## src/rtl/multicycle_ctrl_pkg.sv

```systemverilog
// Shared definitions for the multi-cycle RV64 phase sequencer:
// FSM state encoding, decoder branch_sel codes and the halt word.
package riscv_ctrl_pkg;

  // Controller states. HALT is absorbing until reset.
  typedef enum logic [2:0] {
    ST_IF   = 3'd0,
    ST_ID   = 3'd1,
    ST_EX   = 3'd2,
    ST_MEM  = 3'd3,
    ST_WB   = 3'd4,
    ST_HALT = 3'd5
  } state_t;

  // branch_sel codes produced by the decoder.
  localparam logic [2:0] BR_BEQ  = 3'd0;
  localparam logic [2:0] BR_BNE  = 3'd1;
  localparam logic [2:0] BR_BLT  = 3'd2;
  localparam logic [2:0] BR_BGE  = 3'd3;
  localparam logic [2:0] BR_NONE = 3'd7;

  // An all-zero instruction word stops the sequencer.
  localparam logic [31:0] HALT_INSTR = 32'h0000_0000;

  // One-hot phase bits presented to the datapath.
  localparam logic [4:0] PH_IF   = 5'b00001;
  localparam logic [4:0] PH_ID   = 5'b00010;
  localparam logic [4:0] PH_EX   = 5'b00100;
  localparam logic [4:0] PH_MEM  = 5'b01000;
  localparam logic [4:0] PH_WB   = 5'b10000;
  localparam logic [4:0] PH_NONE = 5'b00000;

  // Only the four real conditional-branch codes may redirect the PC;
  // codes 4..7 fall through even if the decoder raises branch.
  function automatic logic br_redirect(input logic branch, input logic [2:0] sel);
    return branch && (sel <= BR_BGE);
  endfunction

  // Map a controller state onto its one-hot phase vector.
  function automatic logic [4:0] phase_of(input state_t st);
    logic [4:0] ph;
    case (st)
      ST_IF:   ph = PH_IF;
      ST_ID:   ph = PH_ID;
      ST_EX:   ph = PH_EX;
      ST_MEM:  ph = PH_MEM;
      ST_WB:   ph = PH_WB;
      default: ph = PH_NONE;
    endcase
    return ph;
  endfunction

endpackage

```

## src/rtl/multicycle_ctrl_if.sv

```systemverilog
// Bus between the phase sequencer and the instruction memory, decoder
// and data memory. master = sequencer, slave = surrounding datapath.
interface multicycle_ctrl_if #(
  parameter int ADDR_W = 5
);

  logic [ADDR_W-1:0]   imem_addr;
  logic                imem_rd_en;
  logic [31:0]         imem_rdata;
  logic [31:0]         ir;
  logic [4:0]          phase;
  logic                branch;
  logic [2:0]          branch_sel;
  logic signed [63:0]  offset;
  logic                is_mem;
  logic                mem_req;
  logic                mem_ready;
  logic                halt;
  logic [31:0]         retired;

  modport master (
    output imem_addr, imem_rd_en, ir, phase, mem_req, halt, retired,
    input  imem_rdata, branch, branch_sel, offset, is_mem, mem_ready
  );

  modport slave (
    input  imem_addr, imem_rd_en, ir, phase, mem_req, halt, retired,
    output imem_rdata, branch, branch_sel, offset, is_mem, mem_ready
  );

endinterface

```

## src/rtl/multicycle_ctrl_pc_next.sv

```systemverilog
// Next-PC adder: either the sequential successor or the branch target.
// Arithmetic is modulo 2**ADDR_W, so a negative two's-complement offset
// only needs its low ADDR_W bits.
module pc_next_unit #(
  parameter int ADDR_W = 5
) (
  input  logic [ADDR_W-1:0]  pc,
  input  logic               taken,
  input  logic signed [63:0] offset,
  output logic [ADDR_W-1:0]  pc_next
);

  logic [ADDR_W-1:0] step;
  logic              unused_offset_hi;

  // Upper offset bits cannot influence a modulo-2**ADDR_W result.
  assign unused_offset_hi = ^offset[63:ADDR_W];

  // Select the increment and add with natural wrap.
  always_comb begin
    step    = taken ? offset[ADDR_W-1:0] : ADDR_W'(1);
    pc_next = pc + step;
  end

endmodule

```

## src/rtl/multicycle_ctrl.sv

```systemverilog
// Five-phase sequencer (IF, ID, EX, MEM, WB) for the multi-cycle core.
// Owns pc, ir, the latched branch decision and the retired counter;
// stalls in MEM on the data-memory handshake and stops on a zero word.
module multicycle_ctrl
  import riscv_ctrl_pkg::*;
#(
  parameter int IMEM_DEPTH = 32,
  parameter int ADDR_W     = 5
) (
  input  logic                clk,
  input  logic                rst,
  multicycle_ctrl_if.master   bus
);

  // The PC indexes the whole instruction memory with no spare codes.
  if (IMEM_DEPTH != (1 << ADDR_W)) begin : g_depth_check
    $error("multicycle_ctrl: IMEM_DEPTH must equal 2**ADDR_W");
  end

  state_t             state;
  logic [ADDR_W-1:0]  pc;
  logic [ADDR_W-1:0]  pc_next;
  logic [31:0]        ir;
  logic               taken;
  logic [31:0]        retired;
  logic               mem_done;

  // MEM completes on the handshake, or at once for non-memory ops.
  assign mem_done = !bus.is_mem || bus.mem_ready;

  pc_next_unit #(
    .ADDR_W (ADDR_W)
  ) u_pc_next (
    .pc      (pc),
    .taken   (taken),
    .offset  (bus.offset),
    .pc_next (pc_next)
  );

  // Phase FSM with pc, ir, taken and retired updates at their phase edges.
  always_ff @(posedge clk) begin
    if (rst) begin
      state   <= ST_IF;
      pc      <= '0;
      ir      <= '0;
      taken   <= 1'b0;
      retired <= '0;
    end else begin
      case (state)
        ST_IF: begin
          ir    <= bus.imem_rdata;
          state <= (bus.imem_rdata == HALT_INSTR) ? ST_HALT : ST_ID;
        end
        ST_ID: begin
          state <= ST_EX;
        end
        ST_EX: begin
          taken <= br_redirect(bus.branch, bus.branch_sel);
          state <= ST_MEM;
        end
        ST_MEM: begin
          if (mem_done) begin
            state <= ST_WB;
          end
        end
        ST_WB: begin
          pc      <= pc_next;
          retired <= retired + 32'd1;
          state   <= ST_IF;
        end
        ST_HALT: begin
          state <= ST_HALT;
        end
        default: begin
          state <= ST_IF;
        end
      endcase
    end
  end

  // Outputs decode directly from state and registers.
  assign bus.imem_addr  = pc;
  assign bus.imem_rd_en = (state == ST_IF);
  assign bus.ir         = ir;
  assign bus.phase      = phase_of(state);
  assign bus.mem_req    = (state == ST_MEM) && bus.is_mem;
  assign bus.halt       = (state == ST_HALT);
  assign bus.retired    = retired;

endmodule

```

## src/flat_wrapper.sv

```systemverilog
// flat-port wrapper written by rule: the top's interface ports become plain ports
module multicycle_ctrl_flat import riscv_ctrl_pkg::*;
#(
  parameter int IMEM_DEPTH = 32,
  parameter int ADDR_W     = 5
)
  (clk, rst, bus_imem_addr, bus_imem_rd_en, bus_ir, bus_phase, bus_mem_req, bus_halt, bus_retired, bus_imem_rdata, bus_branch, bus_branch_sel, bus_offset, bus_is_mem, bus_mem_ready);
  multicycle_ctrl_if #(.ADDR_W(ADDR_W)) bus_i ();
  input  logic clk;
  input  logic rst;
  output wire logic [$bits(bus_i.imem_addr)-1:0] bus_imem_addr;
  output wire logic [$bits(bus_i.imem_rd_en)-1:0] bus_imem_rd_en;
  output wire logic [$bits(bus_i.ir)-1:0] bus_ir;
  output wire logic [$bits(bus_i.phase)-1:0] bus_phase;
  output wire logic [$bits(bus_i.mem_req)-1:0] bus_mem_req;
  output wire logic [$bits(bus_i.halt)-1:0] bus_halt;
  output wire logic [$bits(bus_i.retired)-1:0] bus_retired;
  input wire logic [$bits(bus_i.imem_rdata)-1:0] bus_imem_rdata;
  input wire logic [$bits(bus_i.branch)-1:0] bus_branch;
  input wire logic [$bits(bus_i.branch_sel)-1:0] bus_branch_sel;
  input wire logic [$bits(bus_i.offset)-1:0] bus_offset;
  input wire logic [$bits(bus_i.is_mem)-1:0] bus_is_mem;
  input wire logic [$bits(bus_i.mem_ready)-1:0] bus_mem_ready;
  assign bus_imem_addr = bus_i.imem_addr;
  assign bus_imem_rd_en = bus_i.imem_rd_en;
  assign bus_ir = bus_i.ir;
  assign bus_phase = bus_i.phase;
  assign bus_mem_req = bus_i.mem_req;
  assign bus_halt = bus_i.halt;
  assign bus_retired = bus_i.retired;
  assign bus_i.imem_rdata = bus_imem_rdata;
  assign bus_i.branch = bus_branch;
  assign bus_i.branch_sel = bus_branch_sel;
  assign bus_i.offset = bus_offset;
  assign bus_i.is_mem = bus_is_mem;
  assign bus_i.mem_ready = bus_mem_ready;
  multicycle_ctrl #(.IMEM_DEPTH(IMEM_DEPTH), .ADDR_W(ADDR_W)) u_core (.clk(clk), .rst(rst), .bus(bus_i));
endmodule
```

## config.mk

```make
export PLATFORM = asap7
export DESIGN_NAME = multicycle_ctrl_flat
export DESIGN_NICKNAME = d
export VERILOG_FILES = /design/src/rtl/multicycle_ctrl_pkg.sv /design/src/rtl/multicycle_ctrl_if.sv /design/src/rtl/multicycle_ctrl_pc_next.sv /design/src/rtl/multicycle_ctrl.sv /design/src/flat_wrapper.sv
export SDC_FILE = /design/constraint.sdc
export NUM_CORES = 1
export LEC_CHECK = 0
export BUFFER_PORTS_ARGS = -buffer_cell BUFx4_ASAP7_75t_R
export CORE_UTILIZATION = 46
export CORNER = BC
export CTS_BUF_LIST = BUFx4_ASAP7_75t_R
export DETAILED_ROUTE_END_ITERATION = 16
export GPL_TIMING_DRIVEN = 0
export HOLD_SLACK_MARGIN = 10.0
export PLACE_DENSITY = 0.84
export RECOVER_POWER = 100
export SLEW_MARGIN = 20
export SYNTH_ARGS = -nofsm -noshare
export SYNTH_HDL_FRONTEND = slang
export SYNTH_SLANG_ARGS = --single-unit
```

## constraint.sdc

```tcl
# times in ps, capacitances in fF
create_clock -name clk -period 605 [get_ports clk]
set_input_delay 60.5 -clock clk [delete_from_list [all_inputs] [get_ports clk]]
set_output_delay 60.5 -clock clk [all_outputs]
set_load 5 [all_outputs]
```

======== After elaboration in Yosys (flattened, before gate mapping) ========
Index checks and enable logic that the tools add are counted.
operators by class
  $add $sub $neg .......................... 2
  $mul .................................... 0
  div/mod/pow operators ................... 0
  $lt $le $gt $ge ......................... 1
  eq/ne operators ......................... 6
  shift-type cells ........................ 0
  multiplexer cells ....................... 5
  bitwise operators ....................... 0
  reductions and logical operators ........ 6
operators by type and width
  kind                                                  count
  adder 32 x 1 -> 32 bit (second input constant)        1
  zero test 32 bit                                      1
  case mux 5 bit (5 select lines)                       1
  case mux 3 bit (5 select lines)                       1
  equality test 3 x 2 -> 1 bit (second input constant)  2
  equality test 3 bit (second input constant)           2
  two-way mux 3 bit                                     2
  adder 5 bit                                           1
  two-way mux 5 bit                                     1
  equality test 3 x 1 -> 1 bit (second input constant)  1
  <= comparator 3 x 2 -> 1 bit (second input constant)  1
  zero test 3 bit                                       1
  logical AND 1 bit                                     2
  != test 2 x 1 -> 1 bit (second input constant)        1
  zero test 1 bit                                       1
  logical OR 1 bit                                      1
word-level totals
  register bits ........................... 73
  latch bits .............................. 0
  bits in writable memories ............... 0
  memory bits (read-only) ................. 0
  output and inout port bits .............. 77
  logic and storage cells ................. 25
  memories ................................ 0

======== Logic depth before layout (Yosys ltp) ========
  depth in word-level cells ............... 4
  depth in mapped cells ................... 9

======== Hierarchy ========
A second synthesis with hierarchy kept.
unflattened totals
  cell total of the unflattened synthesis .. 424
  area, all modules ....................... 52.969 um^2
by module, submodules not included
  module           instances  cells each  area each (um^2)
  multicycle_ctrl  1          404         50.578
  pc_next_unit     1          20          2.391

======== Worst setup path before layout ========
No wires, ideal clock.
  kind .................................... flip-flop to flip-flop
  start point ............................. register u_core.retired[0], in the netlist u_core.bus.retired[0]
  end point ............................... register u_core.retired[23], in the netlist u_core.bus.retired[23]
  arrival ................................. 229.2 ps
  data required time ...................... 590.1 ps
  slack ................................... 360.9 ps
  cell stages (with the launch flop) ...... 8
  buffers on the path ..................... 1
  clock period less this slack ............ 244.1 ps
  cell sequence ........................... DFFHQNx1 OR3x1 OR4x2 OR5x1 BUFx3 OR5x1 XNOR2x1 AND2x4
between the ends
  cells in the longest elaborated chain, start to end .. 1
ends and longest elaborated chain
  item                    RTL line               source
  from (decl)             multicycle_ctrl.sv:25  logic [31:0] retired;
  from (signal assigned)  multicycle_ctrl.sv:68  retired <= retired + 32'd1;
  adder 32 x 1 -> 32 bit  multicycle_ctrl.sv:68
No other way between the ends.
A chain may end at the register's enable or synchronous reset.

======== Final worst setup path ========
  start point ............................. register u_core.state[0]
  end point ............................... output port bus_phase[0]
between the ends
  cells in the longest elaborated chain, start to end .. 2
  elaborated cells between the ends (all ways) .. 6
ends and longest elaborated chain
  item                                               RTL line                   source
  from (decl)                                        multicycle_ctrl.sv:20      state_t state;
  from (signal assigned)                             multicycle_ctrl.sv:52      state <= (bus.imem_rdata == HALT_INSTR) ? ST_HALT : ST_ID;
  equality test 3 bit, or another cell as far along  multicycle_ctrl_pkg.sv:42  case (st)
  case mux 5 bit (5 select lines) *                  multicycle_ctrl_pkg.sv:42
  to (decl)                                          flat_wrapper.sv:14         output wire logic [$bits(bus_i.phase)-1:0] bus_phase;
Every way passes the cells marked *; elsewhere a longest branch is shown, timed or not.

==> results.txt <==
# Post-CTS Setup Buffers - 0
Final hold violation count - 0
Routed wire length per instance - 1.79 µm
Die ar. - 154 µm²
Routed Wire Length - 1090 µm
Crit path max fanout - 7
Drt pass-1 iters - 4
Diode count - 0
Crit path DAT - 222 ps
Routed via count - 3,930
Fraction of layout cells with a size suffix above 1 - 44.8%
XOR/XNOR share of the synthesized area - 5.27%
DRT iter0 DRCs - 72
Cell Pwr Density - 6570 nW/µm²
Post-synthesis compound-gate area fraction - 18.7%
Vias/cell - 6.44
Gpl congestion - 0.526
Total power - 0.430 mW
Worst ir drop on vdd - 1.85 mV
Post-Syn Area - 49.8 µm²
Syn_area_per_cell - 0.125 µm²
Yosys warnings - 1
CP Data Required Time - 545 ps
Clk_skew - 2.80 ps
Num CTS Buffers - 9
Clock Latency Late Sink - 46 ps
Worst Hold Class - in -> reg
Area grow syn2layout - 31.7%
GR Overflow Total - 0
Distinct cell type count after synthesis - 27
Yosys reg bits - 73
Hold Buf Count CTS - 0
Detail Placement HPWL - 870 µm
Outcome - completed
Max Cap Violations - 0
Die outline width - 12.4 µm
First-pass GRT wire length - 1800 µm
Max frequency - 3.55 GHz
Cells after DPL - 594
DRC - 0
Worst Setup End Kind - output pin
Combinational family with the most area after synthesis - simple AND/OR/NAND/NOR gates
IO Count - 181
Setup TNS - 0 ps
Clock buffer depth - 2
Register area share after synthesis - 42.8%
Post-route clock period utilization - 46.6%
Layout fillers - 545
GRT Util Overall - 8.97%
Vias in the first global route - 4,003
RSZ-0062 raised after global routing - false
Fin nets - 635
Critical Path Start Type - flip-flop
IO buf count - 119
Final core occ - 61.6%
Initial core utilization - 46.8%
Adder-cell share of the synthesized area - 1.08%
Largest net degree at the start of global routing - 12
Non-Filler Instances - 610
TritonCTS clock tree - built
Final ANT Viol Nets - 0
Fin Hold WS - 28.1 ps
H-Tree Depth - 3
Min cycle time layout - 282 ps
Post-synthesis cell count - 399
Final setup fails - 0
Actual slew at the worst max-slew pin - 69.9 ps
Post-Syn Nets - 505
Root Buffer - BUFx4
Max Transition Viols Final - 0
Die Y - 12.4 µm
Rel. slew slack - 78.2%
Simple logic cell fraction of the synthesized area - 21.3%
Crit Path Class - reg -> out
Floorplan core area - 106 µm²
Clk sinks - 73
Clock-pin slew on the worst setup and hold paths - 17 ps
Number of gates resized after CTS - 0
Leak Pwr - 42.0 nW
Site Rows - 38
[cell type report]
cell class | count | area [µm²] | area share (%)
sequential | 73 | 21.3 | 32.5
clock buffer | 12 | 1.22 | 1.87
multi-input combinational | 220 | 23.1 | 35.2
clock inverter | 4 | 0.248 | 0.378
timing repair buffer | 119 | 12.1 | 18.5
tap | 76 | 2.22 | 3.38
inverter | 81 | 3.54 | 5.40
buffer | 25 | 1.82 | 2.78
[cells in the mapped netlist]
cell / count / share of area (%)
OAI21x1: 10 / 2.3
OR3x1: 19 / 3.3
AND5x1: 1 / 0.23
OA21x2: 6 / 1.2
XNOR2x1: 4 / 1.4
OR4x1: 16 / 3.3
XNOR2x2: 12 / 3.9
AND2x4: 1 / 0.29
AND3x1: 22 / 3.9
AND2x2: 18 / 3.2
BUFx2: 23 / 3.4
FAx1: 2 / 0.82
MAJx2: 1 / 0.26
AO221x1: 1 / 0.29
AO21x1: 32 / 5.6
DFFHQNx1: 73 / 43
OA211x2: 34 / 8.0
AOI21x1: 2 / 0.47
NOR2x1: 2 / 0.35
OR2x2: 6 / 1.1
AOI211x1: 1 / 0.35
OR5x1: 9 / 2.1
OR4x2: 2 / 0.47
INVx1: 81 / 7.1
NAND2x1: 18 / 3.2
BUFx3: 2 / 0.35
AOI221x1: 1 / 0.41
[sequential cells by signal, summed over array words and instances, names as in the netlist]
| name | count |
|---|---|
| u_core.taken | 1 |
| u_core.state | 3 |
| u_core.bus.retired | 32 |
| u_core.bus.imem_addr | 5 |
| u_core.bus.ir | 32 |
[per-layer routing]
| metal | part of all wire [%] | track usage (%) | up-vias | wire length [µm] |
|---|---|---|---|---|
| M1 | - | - | 1578 | - |
| M2 | 34 | 18.5 | 2022 | 374 |
| M3 | 47 | 17.3 | 271 | 509 |
| M4 | 15 | 5.76 | 59 | 160 |
| M5 | 4.3 | 2.75 | 0 | 47 |
| M6 | 0 | 0 | 0 | 0 |
| M7 | 0 | 0 | - | 0 |
[critical path: stages (launching register included)]
cell and delay [ps]:
DFFHQNx1 49, NAND2x1 24, INVx1 21, NAND2x1 26, INVx1 16, BUFx2 17
BUFx4 21
[power by group]
group	total, mW	switching [mW]	internal, mW
Combinational	0.115	0.0579	0.0570
Sequential	0.203	0.00426	0.199
Clock	0.112	0.0626	0.0495
[cell usage in the layout, fill, tap and decap left out]
cell type  instances
BUFx4            131
INVx1             81
DFFHQNx1          73
OA211x2           34
AO21x1            32
BUFx2             25
AND3x1            22
OR3x1             19
NAND2x1           18
AND2x2            18
OR4x1             17
XNOR2x2           12
OAI21x1           10
OR5x1              9
OR2x2              6
OA21x2             6
XNOR2x1            4
INVx2              3
AOI21x1            2
NOR2x1             2
FAx1               2
OR4x2              1
AND2x4             1
AO221x1            1
MAJx2              1
AOI221x1           1
AND5x1             1
AOI211x1           1
INVx3              1
[cells by family (layout without fill, tap and decap cells)]
| kind of cell | after synthesis | count (layout) |
|---|---|---|
| AO/OA/AOI/OAI | 87 | 87 |
| XOR/XNOR | 16 | 16 |
| adder cells (fa/ha/maj) | 3 | 3 |
| buffers and inverters | 106 | 241 |
| flip-flops | 73 | 73 |
| AND/OR/NAND/NOR | 114 | 114 |
[through the flow]
| step | setup WS (ps) | cell area, µm² |
|---|---|---|
| 3_3_place_gp | 355 | 64.1 |
| 5_1_grt | 310 | 65.6 |
| 4_1_cts | 323 | 65.6 |
| 2_1_floorplan | 361 | 49.8 |
| 6_report | 323 | 65.6 |
| 3_5_place_dp | 351 | 64.1 |
[path summary, 6_finish.rpt]
path / startpoint / end / slack (ps) / cells past startpoint
setup / recovery: u_core.state[0]$_SDFFE_PP0P_ / bus_phase[0] / 323 / 6
hold / removal: rst / u_core.state[2]$_SDFFE_PP0P_ / 28 / 2
setup reg to reg: u_core.bus.retired[0]$_SDFFE_PP0P_ / u_core.bus.retired[23]$_SDFFE_PP0P_ / 343 / 7
hold reg to reg: u_core.bus.retired[3]$_SDFFE_PP0P_ / u_core.bus.retired[3]$_SDFFE_PP0P_ / 49 / 2
Note: power is estimated with default switching activity, not from simulation.
